===== config.mk =====
export PLATFORM = asap7
export DESIGN_NAME = mig_app_fifo
export DESIGN_NICKNAME = d
export VERILOG_FILES = /design/src/rtl/mig_app_fifo.sv
export SDC_FILE = /design/constraint.sdc
export NUM_CORES = 1
export LEC_CHECK = 0
export BUFFER_PORTS_ARGS = -buffer_cell BUFx2_ASAP7_75t_R
export CAP_MARGIN = 5
export CORE_ASPECT_RATIO = 0.6
export CORE_MARGIN = 3
export CORE_UTILIZATION = 58
export CORNER = TC
export CTS_BUF_LIST = BUFx4_ASAP7_75t_R
export CTS_CLUSTER_DIAMETER = 5
export DETAILED_ROUTE_END_ITERATION = 10
export PLACE_DENSITY = 0.89
export SETUP_SLACK_MARGIN = 40.0
export SYNTH_ARGS = -nofsm -noshare
export SYNTH_HDL_FRONTEND = slang
export SYNTH_SLANG_ARGS = --single-unit

===== constraint.sdc =====
# times in ps, capacitances in fF
create_clock -name ui_clk -period 350 [get_ports ui_clk]
set_input_delay 70 -clock ui_clk [delete_from_list [all_inputs] [get_ports ui_clk]]
set_output_delay 70 -clock ui_clk [all_outputs]
set_load 0.5 [all_outputs]

===== src/rtl/mig_app_fifo.sv =====
`default_nettype none
// ============================================================================
// Module      : mig_app_fifo
// Description : ui_clk-domain sample FIFO feeding single-beat MIG write
//               commands at a linearly incrementing, lap-tracked address.
//               Optional MIG_APP_FIFO_WRAP_STOP_EN halts on first wrap.
// Revision    : 1.0 - initial release
// ============================================================================
module mig_app_fifo #(
    parameter int ASYNC_FIFO_MAXDATA = 63,
    parameter int FIFO_AW            = 4,
    parameter int ADDR_WIDTH         = 27,
    parameter int ADDR_STEP          = 8
) (
    input  logic                              ui_clk,
    input  logic                              ui_clk_sync_rst,
    input  logic                              init_calib_complete,
    input  logic                              wrenb,
    input  logic [ASYNC_FIFO_MAXDATA:0]       wrdata,
    output logic                              space_avail,
    output logic                              data_avail,
    input  logic                              app_rdy,
    input  logic                              app_wdf_rdy,
    output logic                              app_en,
    output logic [2:0]                        app_cmd,
    output logic [ADDR_WIDTH-1:0]             app_addr,
    output logic [ASYNC_FIFO_MAXDATA:0]       app_wdf_data,
    output logic                              app_wdf_wren,
    output logic                              app_wdf_end,
    output logic [(ASYNC_FIFO_MAXDATA+1)/8-1:0] app_wdf_mask,
    output logic                              wr_lap_flag
);

    localparam int              c_DW    = ASYNC_FIFO_MAXDATA + 1;
    localparam int              c_DEPTH = 1 << FIFO_AW;
    localparam logic [FIFO_AW:0]    c_FULL  = (FIFO_AW + 1)'(c_DEPTH);
    localparam logic [ADDR_WIDTH:0] c_STEP  = (ADDR_WIDTH + 1)'(ADDR_STEP);

    typedef enum logic [1:0] {
        ST_IDLE  = 2'd0,
        ST_POP   = 2'd1,
        ST_ISSUE = 2'd2
    } state_t;

    state_t                  r_state;
    logic [c_DW-1:0]         r_mem [c_DEPTH];
    logic [FIFO_AW-1:0]      r_wptr;
    logic [FIFO_AW-1:0]      r_rptr;
    logic [FIFO_AW:0]        r_count;
    logic                    r_app_en;
    logic                    r_wdf_wren;
    logic [ADDR_WIDTH-1:0]   r_addr;
    logic [c_DW-1:0]         r_wdf_data;
    logic                    r_lap;

    logic                    w_push;
    logic                    w_pop;
    logic                    w_cmd_done;
    logic                    w_dat_done;
    logic                    w_run;
    logic [ADDR_WIDTH:0]     w_addr_sum;

    assign space_avail  = (r_count != c_FULL);
    assign data_avail   = (r_count != '0);
    // A push while full is dropped regardless of a same-cycle pop.
    assign w_push       = wrenb & space_avail;
    assign w_pop        = (r_state == ST_POP);
    assign w_cmd_done   = ~r_app_en | app_rdy;
    assign w_dat_done   = ~r_wdf_wren | app_wdf_rdy;
    assign w_addr_sum   = {1'b0, r_addr} + c_STEP;

    assign app_en       = r_app_en;
    assign app_cmd      = 3'b000;
    assign app_addr     = r_addr;
    assign app_wdf_data = r_wdf_data;
    assign app_wdf_wren = r_wdf_wren;
    assign app_wdf_end  = r_wdf_wren;
    assign app_wdf_mask = '0;
    assign wr_lap_flag  = r_lap;

`ifdef MIG_APP_FIFO_WRAP_STOP_EN
    logic r_stopped;
    assign w_run = ~r_stopped;
`else
    assign w_run = 1'b1;
`endif

    always_ff @(posedge ui_clk) begin
        if (w_push) begin
            r_mem[r_wptr] <= wrdata;
        end
    end

    always_ff @(posedge ui_clk) begin
        if (ui_clk_sync_rst) begin
            r_wptr  <= '0;
            r_rptr  <= '0;
            r_count <= '0;
        end else begin
            if (w_push) begin
                r_wptr <= r_wptr + 1'b1;
            end
            if (w_pop) begin
                r_rptr <= r_rptr + 1'b1;
            end
            case ({w_push, w_pop})
                2'b10:   r_count <= r_count + 1'b1;
                2'b01:   r_count <= r_count - 1'b1;
                default: r_count <= r_count;
            endcase
        end
    end

    always_ff @(posedge ui_clk) begin
        if (ui_clk_sync_rst) begin
            r_state    <= ST_IDLE;
            r_app_en   <= 1'b0;
            r_wdf_wren <= 1'b0;
            r_addr     <= '0;
            r_wdf_data <= '0;
            r_lap      <= 1'b0;
`ifdef MIG_APP_FIFO_WRAP_STOP_EN
            r_stopped  <= 1'b0;
`endif
        end else begin
            case (r_state)
                ST_IDLE: begin
                    if (init_calib_complete && data_avail && w_run) begin
                        r_state <= ST_POP;
                    end
                end
                ST_POP: begin
                    r_wdf_data <= r_mem[r_rptr];
                    r_app_en   <= 1'b1;
                    r_wdf_wren <= 1'b1;
                    r_state    <= ST_ISSUE;
                end
                ST_ISSUE: begin
                    // Command and data channels handshake independently.
                    if (r_app_en && app_rdy) begin
                        r_app_en <= 1'b0;
                    end
                    if (r_wdf_wren && app_wdf_rdy) begin
                        r_wdf_wren <= 1'b0;
                    end
                    if (w_cmd_done && w_dat_done) begin
                        r_state <= ST_IDLE;
                        if (w_addr_sum[ADDR_WIDTH]) begin
                            r_addr <= '0;
`ifdef MIG_APP_FIFO_WRAP_STOP_EN
                            r_lap     <= 1'b1;
                            r_stopped <= 1'b1;
`else
                            r_lap     <= ~r_lap;
`endif
                        end else begin
                            r_addr <= w_addr_sum[ADDR_WIDTH-1:0];
                        end
                    end
                end
                default: r_state <= ST_IDLE;
            endcase
        end
    end

endmodule
`default_nettype wire


* Word-level counts from Yosys, hierarchy flattened *
Memories as Yosys holds them, arrays and structs flattened. A register that Yosys moved wholly into a read port is not among the register bits.
Index checks and enable logic that the tools add are counted.

operators by class
  add/subtract/negate cells = 5
  equality and inequality tests = 9
  mux-type cells = 11
  bitwise logic cells = 6
  reductions and logical operators = 13

operators with widths
  cell                   count
  $add 27x4->28 const B  1
  $mux 27                1
  $pmux 5 s2             1
  $add 4x1->4 const B    2
  $ne 2x2->1 const B     4
  $reduce_and 2->1       4
  $pmux 2 s3             1
  $add 5x1->5 const B    1
  $ne 5x5->1 const B     1
  $reduce_bool 5->1      1
  $sub 5x1->5 const B    1
  $eq 2x1->1 const B     2
  $eq 2x2->1 const B     2
  $logic_and 1x1->1      4
  $mux 1                 4
  $mux 2                 2
  $pmux 1 s2             2
  $reduce_bool 2->1      2
  $not 1->1              3
  $reduce_and 3->1       1
  $logic_not 2->1        1
  $or 1x1->1             2
  $and 1x1->1            1

word-level totals
  flip-flop bits (word level) = 45
  memory bits (writable) = 1024
  bits of input ports = 70
  output and inout port bits = 108
  logic and storage cells = 53
  memories = 1

memories
  name   depth  width  read ports  clocked after Yosys merged registers in  wr ports  RTL line  text
  r_mem  16     64     1           1                                        1         46        logic [c_DW-1:0] r_mem [c_DEPTH];

* Longest topological paths before layout *
Gate-level depths: netlist (run 1).

  word-level depth = 5
  mapped depth = 11

* Worst setup path after synthesis (run 1) *
No wires, ideal clock.

  path type = flip-flop to flip-flop
  start = reg r_count[0]
  end = reg r_count[3]
  setup time = 17.2 ps
  arrival time = 351.8 ps
  data required time = 332.8 ps
  setup slack = -19.0 ps
  stages on the path, launching flop included = 12
  period minus slack after synthesis = 369.0 ps
  path through = DFFHQNx1 > AND4x2 > AO21x2 > BUFx6f > AND2x2 > FAx1 > INVx1 > FAx1 > AND3x1 > AO22x1 > XNOR2x2 > AND2x2

between the ends
  longest elaborated chain between the ends = 4

ends and longest elaborated chain
  item                                                    RTL line  text
  start: declaration                                      49        logic [FIFO_AW:0] r_count;
  start signal: assignment                                107       2'b10: r_count <= r_count + 1'b1;
  start signal: assignment                                108       2'b01: r_count <= r_count - 1'b1;
  start signal: assignment                                109       default: r_count <= r_count;
  $ne 5x5->1                                              63        assign space_avail = (r_count != c_FULL);
  $and 1x1->1                                             66        assign w_push = wrenb & space_avail;
  $eq 2x1->1 / $eq 2x2->1 (equally long branches)         106       case ({w_push, w_pop})
  $pmux 5 s2 / $reduce_bool 2->1 (equally long branches)  n/a

Several ways; a longest one is shown, not always the timed one.
A chain may end at the register's enable or synchronous reset.

* Final worst setup path (run 1) *
  start = reg r_count[3]
  end = mem r_mem[8][48] (netlist bit)

between the ends
  longest elaborated chain between the ends = 4

ends and longest elaborated chain
  item                          RTL line  text
  $ne 5x5->1                    63
  $and 1x1->1                   66
  $mux 1                        89        if (w_push) begin
  $mux 1 (implied by the code)  90        r_mem[r_wptr] <= wrdata;
  end: declaration              46

No other way between the ends.

==> out/summary.txt, run 1 <==
GRT Residual Overflow -> 0
clk buf depth -> 3
largest net degree at the start of global routing -> 85
die area -> 1752 µm²
failing checks -> setup timing
CP dominant cell by count -> BUFx6f
Critical Path RT -> 473 ps
post-synthesis sequential area ratio -> 44.62%
area leader, netlist -> DFFHQNx1
worst path bufs/invs -> 6
cts bufs inserted -> 174
maximum VDD drop -> 4535 µV
M3 WL -> 9488 µm
fin. max-slew vios -> 0
# IOs -> 178
post-layout minimum cycle time -> 367.5 ps
fin crit share -> 105.0%
worst hold path class -> in -> reg
Finish-stage setup viols -> 182
Max Fclk -> 2721 MHz
Setup Skew -> 13.67 ps
Worst Setup End Kind -> register
Synth Warn # -> 1
slowest CP cell -> DFFHQNx1
area delta synth->final -> 14.06%
#FFs+latches synth -> 1130
Via Count -> 56.28k
GR Util All Layers -> 12.11%
Slew @ Worst Pin -> 212.7 ps
Core ar. -> 1255 µm²
CP Launch Type -> register
RSZ-0062 raised after global routing -> true
PnR worst setup slack -> -17.47 ps
gpl congestion -> 0.5794
Root Buffer -> BUFx4
Lkg Pwr -> 880.8 nW
initial drt markers -> 1560
Synth top area share -> 44.62%
Final Util -> 67.14%
first-pass GRT wire length -> 27280 µm
final hold violation count -> 0
status -> finished with violations
highest fanout seen on the critical path -> 7
Synth Cell Area -> 738.5 µm²
synthesized instance count -> 5651
Final ANT Viol Nets -> 0
wire length on M4 -> 4740 µm
Reg clk slew, reported paths -> 19 ps
hpwl dp -> 10840 µm
maxcap violations -> 0
M2 WL -> 5974 µm
input/output buffers -> 163
initial core utilization -> 58.86%
Pwr Density -> 12770 nW/µm²
CP arrival -> 491 ps
share of cells above drive strength 1 -> 36.99%
nets@finish -> 6162
Total Power -> 10.75 mW
CTS tree -> done
Antenna Cells -> 0
H-tree levels -> 4
Die H -> 33.64 µm
drt pass-1 iters -> 7
Worst-Skew Late Latency -> 138 ps
CP delay by family, top -> buffers and inverters
normalized max-slew margin -> 33.52%
vias in the first global route -> 47.37k
critical path cell sequence -> AND4x2, BUFx6f, BUFx3, AOI21x1, BUFx3, AND5x2, BUFx12f, BUFx6f, BUFx6f, NOR2x1, AO21x1
CP max stage delay -> 57 ps
Unique masters post-synth -> 40
WL final -> 20980 µm
WHS -> 12.99 ps
Clock Sinks -> 1130
die width -> 52.07 µm
# rows -> 101
vias per cell -> 8.704
WS Path Type -> reg -> reg
Area contributors post-synth -> DFFHQNx1 (45%), AO21x1 (11%), NAND2x1 (7.7%)
Place WS -> 1.066 ps
Post-Syn Area per Cell -> 0.1307 µm²
detailed-route DRC error count -> 0
drt wl/cell -> 3.245 µm
report_power, final:
part	total, mW	internal (mW)	switching [mW]
combinational	2.64	1.52	1.12
sequential	5.28	4.79	0.487
clock	2.84	1.43	1.41
placed cells by master (no fill, tap or decap), types with 147 or more instances in the layout:
cell type / Yosys / routed
OR3x1: 148 / 147
DFFHQNx1: 1130 / 1125
OA21x2: 514 / 514
NAND2x1: 650 / 564
NOR2x1: 579 / 547
INVx1: 238 / 232
AO21x1: 903 / 903
BUFx2: 388 / 328
AND2x2: 408 / 395
BUFx4: 0 / 292
logic make-up after synthesis:
logic type,count (synthesis),synth area share (%)
buffers and inverters,765,7.391
adders and majority gates,2,0.05528
xor gates and xnor gates,17,0.3692
other,1,0.005923
and+or+nand+nor,1978,23.56
AOI/OAI and AO/OA,1758,24.00
DFF,1130,44.62
cell usage after synthesis, drive strengths merged:
library cell  number
OA21             514
OAI22              1
OA22               1
OA211            131
OR2                8
OR4               15
INV              239
AND5              11
NOR3               1
AO32               1
OR5               10
XOR2               1
AOI221             2
OR3              148
TIELO              1
AOI211             1
FA                 2
AO21             904
AOI22             64
AND3             145
NAND2            650
NOR2             579
XNOR2             16
AO22               1
DFFHQN          1130
AND2             408
AO221            128
AO31               1
AOI21              2
BUF              526
AND4               3
OAI21              7
registers in the layout (all words and copies together), names as in the netlist, 2 cells and up:
register / count
r_state: 2
app_addr: 24
app_wdf_data: 64
r_count: 5
r_rptr: 4
r_mem: 1024
r_wptr: 4
layout make-up:
| type | count | area [µm²] |
|---|---|---|
| clock buffer | 280 | 28.58 |
| clock inverter | 19 | 1.312 |
| fill | 4848 | 412.3 |
| inverter | 239 | 10.66 |
| multi-input combinational | 3757 | 363.5 |
| sequential | 1130 | 329.6 |
| tap | 253 | 7.377 |
| tie | 14 | 0.6124 |
| timing repair buffer | 774 | 100.7 |
worst paths after layout:
kind                                start                      end  slack [ps]  cells past startpoint
setup / recovery  r_count[3]$_SDFFE_PP0P_   r_mem[8][48]$_DFFE_PP_         -17                     11
hold / removal                 wrdata[40]   r_mem[5][40]$_DFFE_PP_          13                      3
setup reg to reg  r_count[3]$_SDFFE_PP0P_   r_mem[8][48]$_DFFE_PP_         -17                     11
hold reg to reg   r_mem[14][61]$_DFFE_PP_  r_mem[14][61]$_DFFE_PP_          65                      2
metal layers:
metal / track usage, % / vias to the layer above / part of all wire (%)
M1: - / 19790 / -
M2: 28.87 / 29260 / 28
M3: 22.65 / 6407 / 45
M4: 5.295 / 787 / 23
M5: 2.529 / 32 / 3.5
M6: 0 / 6 / 0.19
M7: 0 / - / 0.033
stage by stage:
stage                     instance area, µm²  TNS [ps]  std cells
after floorplan                        739.1    -8.791       5664
after global routing                   842.3     -2349       6466
after global placement                 743.8         0       5789
after CTS                              808.7    -19.69       6327
after detailed placement               743.8         0       5789
final                                  842.3    -979.5       6466
what timing repair did:
item | 4_1_cts | 5_1_grt
pin swaps | 44 | 56
setup buffers | 33 | 64
endpoints found under the hold margin | 1030 | 17
hold buffers | 163 | 5
gates resized for setup | 270 | 319
endpoints found under the setup margin | 926 | 1092
gates cloned | 43 | 70
worst register-to-register path, delay by kind of cell, from the launching register on:
family          cells  stage delay (ps)
compound gates      2               56
buf+inv             6              155
flops               1               57
simple gates        3               90
Note: power is estimated with default switching activity, not from simulation.
==> inputs of run 2 (changes only) <==
==> constraint.sdc (replaced) <==
# times in ps, capacitances in fF
create_clock -name ui_clk -period 298 [get_ports ui_clk]
set_input_delay 59.6 -clock ui_clk [delete_from_list [all_inputs] [get_ports ui_clk]]
set_output_delay 59.6 -clock ui_clk [all_outputs]
set_load 0.5 [all_outputs]
==> out/summary.txt, run 2 (synthesis gave the netlist of run 1 again) <==
H-tree levels -> 4
share of cells above drive strength 1 -> 44.19%
Worst-Skew Late Latency -> 137 ps
cts bufs inserted -> 175
worst hold path class -> in -> reg
CTS tree -> done
die width -> 52.07 µm
RSZ-0062 raised after global routing -> true
Critical Path RT -> 413 ps
die area -> 1752 µm²
Finish-stage setup viols -> 1104
Core ar. -> 1255 µm²
Pwr Density -> 14570 nW/µm²
nets@finish -> 6292
layout filler cell count -> 4612
WL final -> 20920 µm
vias in the first global route -> 49.95k
first-pass GRT wire length -> 29160 µm
Place WS -> -38.46 ps
Final Util -> 70.03%
detailed-route DRC error count -> 0
post-layout minimum cycle time -> 357.1 ps
Reg clk slew, reported paths -> 20 ps
gpl congestion -> 0.5879
maxcap violations -> 0
M2 WL -> 6136 µm
WHS -> 9.935 ps
max reg flops -> 1024
initial core utilization -> 58.86%
Total Power -> 12.80 mW
Max Fclk -> 2800 MHz
Slew @ Worst Pin -> 231.8 ps
GRT Residual Overflow -> 0
Lkg Pwr -> 943.3 nW
wire length on M4 -> 4381 µm
path depth of the worst reg2reg path -> 11
most frequent cells in the layout -> DFFHQNx1 (1126), AO21x1 (903), OA21x2 (514)
status -> finished with violations
most common cell after layout, fill and taps aside -> DFFHQNx1
Via Count -> 56.74k
Cell Count, Final, Fillers Out -> 6599
Worst Setup End Kind -> register
Setup Skew -> 13.43 ps
highest fanout seen on the critical path -> 13
register name with the most flops -> r_mem
Final ANT Viol Nets -> 0
failing checks -> setup timing
input/output buffers -> 163
# IOs -> 178
M3 WL -> 9546 µm
vias per cell -> 8.598
setup TNS -> -37220 ps
Placed Area -> 789.7 µm²
drt wl/cell -> 3.170 µm
CP Launch Type -> register
fin crit share -> 119.8%
fin. max-slew vios -> 0
normalized max-slew margin -> 27.55%
DP Cell Count -> 5947
Antenna Cells -> 0
CP arrival -> 472 ps
initial drt markers -> 1506
# rows -> 101
hold path cells -> 4
Finished Cell Area -> 878.7 µm²
WS Path Type -> reg -> reg
Clock Sinks -> 1130
maximum VDD drop -> 6094 µV
PnR worst setup slack -> -59.15 ps
Root Buffer -> BUFx4
hpwl dp -> 11860 µm
drt pass-1 iters -> 6
clk buf depth -> 3
final hold violation count -> 0
Reg2Reg Setup Slack -> -59 ps
largest net degree at the start of global routing -> 106
Die H -> 33.64 µm
area delta synth->final -> 18.98%
GR Util All Layers -> 12.99%
==> run 2: changes by cell type in the layout (fill, tap and decap cells not counted), sizes merged <==
cell / change
INV: +11
AOI21: -1
BUF: +124
OR4: -1
==> run 2: per-layer routing <==
| layer | up-vias | global-route usage, % | part of all wire [%] |
|---|---|---|---|
| M5 | 34 | 3.216 | 3.9 |
| M7 | - | 0.02198 | 0.019 |
| M1 | 20040 | - | - |
| M2 | 29910 | 30.28 | 29 |
| M3 | 5987 | 24.41 | 46 |
| M6 | 6 | 0.08908 | 0.12 |
| M4 | 756 | 5.763 | 21 |
==> run 2: where the power goes <==
part,switching (mW),internal [mW],leakage [nW]
clock network,1.68,1.64,34.4
registers,0.667,5.63,252
logic,1.33,1.86,657
==> run 2: area by class of cell <==
type / instances / area, µm² / share of cell area [%]
Tie cell: 14 / 0.6124 / 0.06969
Inverter: 239 / 10.67 / 1.215
Timing Repair Buffer: 905 / 116.4 / 13.25
Sequential cell: 1130 / 329.6 / 37.51
Multi-Input combinational cell: 3755 / 384.3 / 43.74
Tap cell: 253 / 7.377 / 0.8396
Clock buffer: 273 / 27.86 / 3.171
Clock inverter: 30 / 1.881 / 0.2141
==> run 2: final timing paths <==
check	start	endpoint
max	r_count[1]$_SDFFE_PP0P_	r_mem[8][36]$_DFFE_PP_
min	wrdata[4]	r_mem[8][4]$_DFFE_PP_
max reg2reg	r_count[1]$_SDFFE_PP0P_	r_mem[8][36]$_DFFE_PP_
min reg2reg	r_mem[14][26]$_DFFE_PP_	r_mem[14][26]$_DFFE_PP_
==> run 2: repair_timing <==
action | 4_1_cts | 5_1_grt
cloned | 62 | 29
pin swaps | 11 | 5
setup buffers | 52 | 21
hold buffers | 171 | 14
setup endpoints to repair | 1209 | 1214
gates resized for setup | 299 | 154
endpoints found under the hold margin | 1030 | 83
==> run 2: worst max-delay path: stages (launching register included) <==
cell and delay (ps):
DFFHQNx1 58, AND4x2 40, BUFx6f 21, BUFx3 19, AOI21x1 13, BUFx6f 23
BUFx3 24, AND5x2 31, BUFx6f 30, BUFx12f 27, NOR2x1 14, AO21x1 17
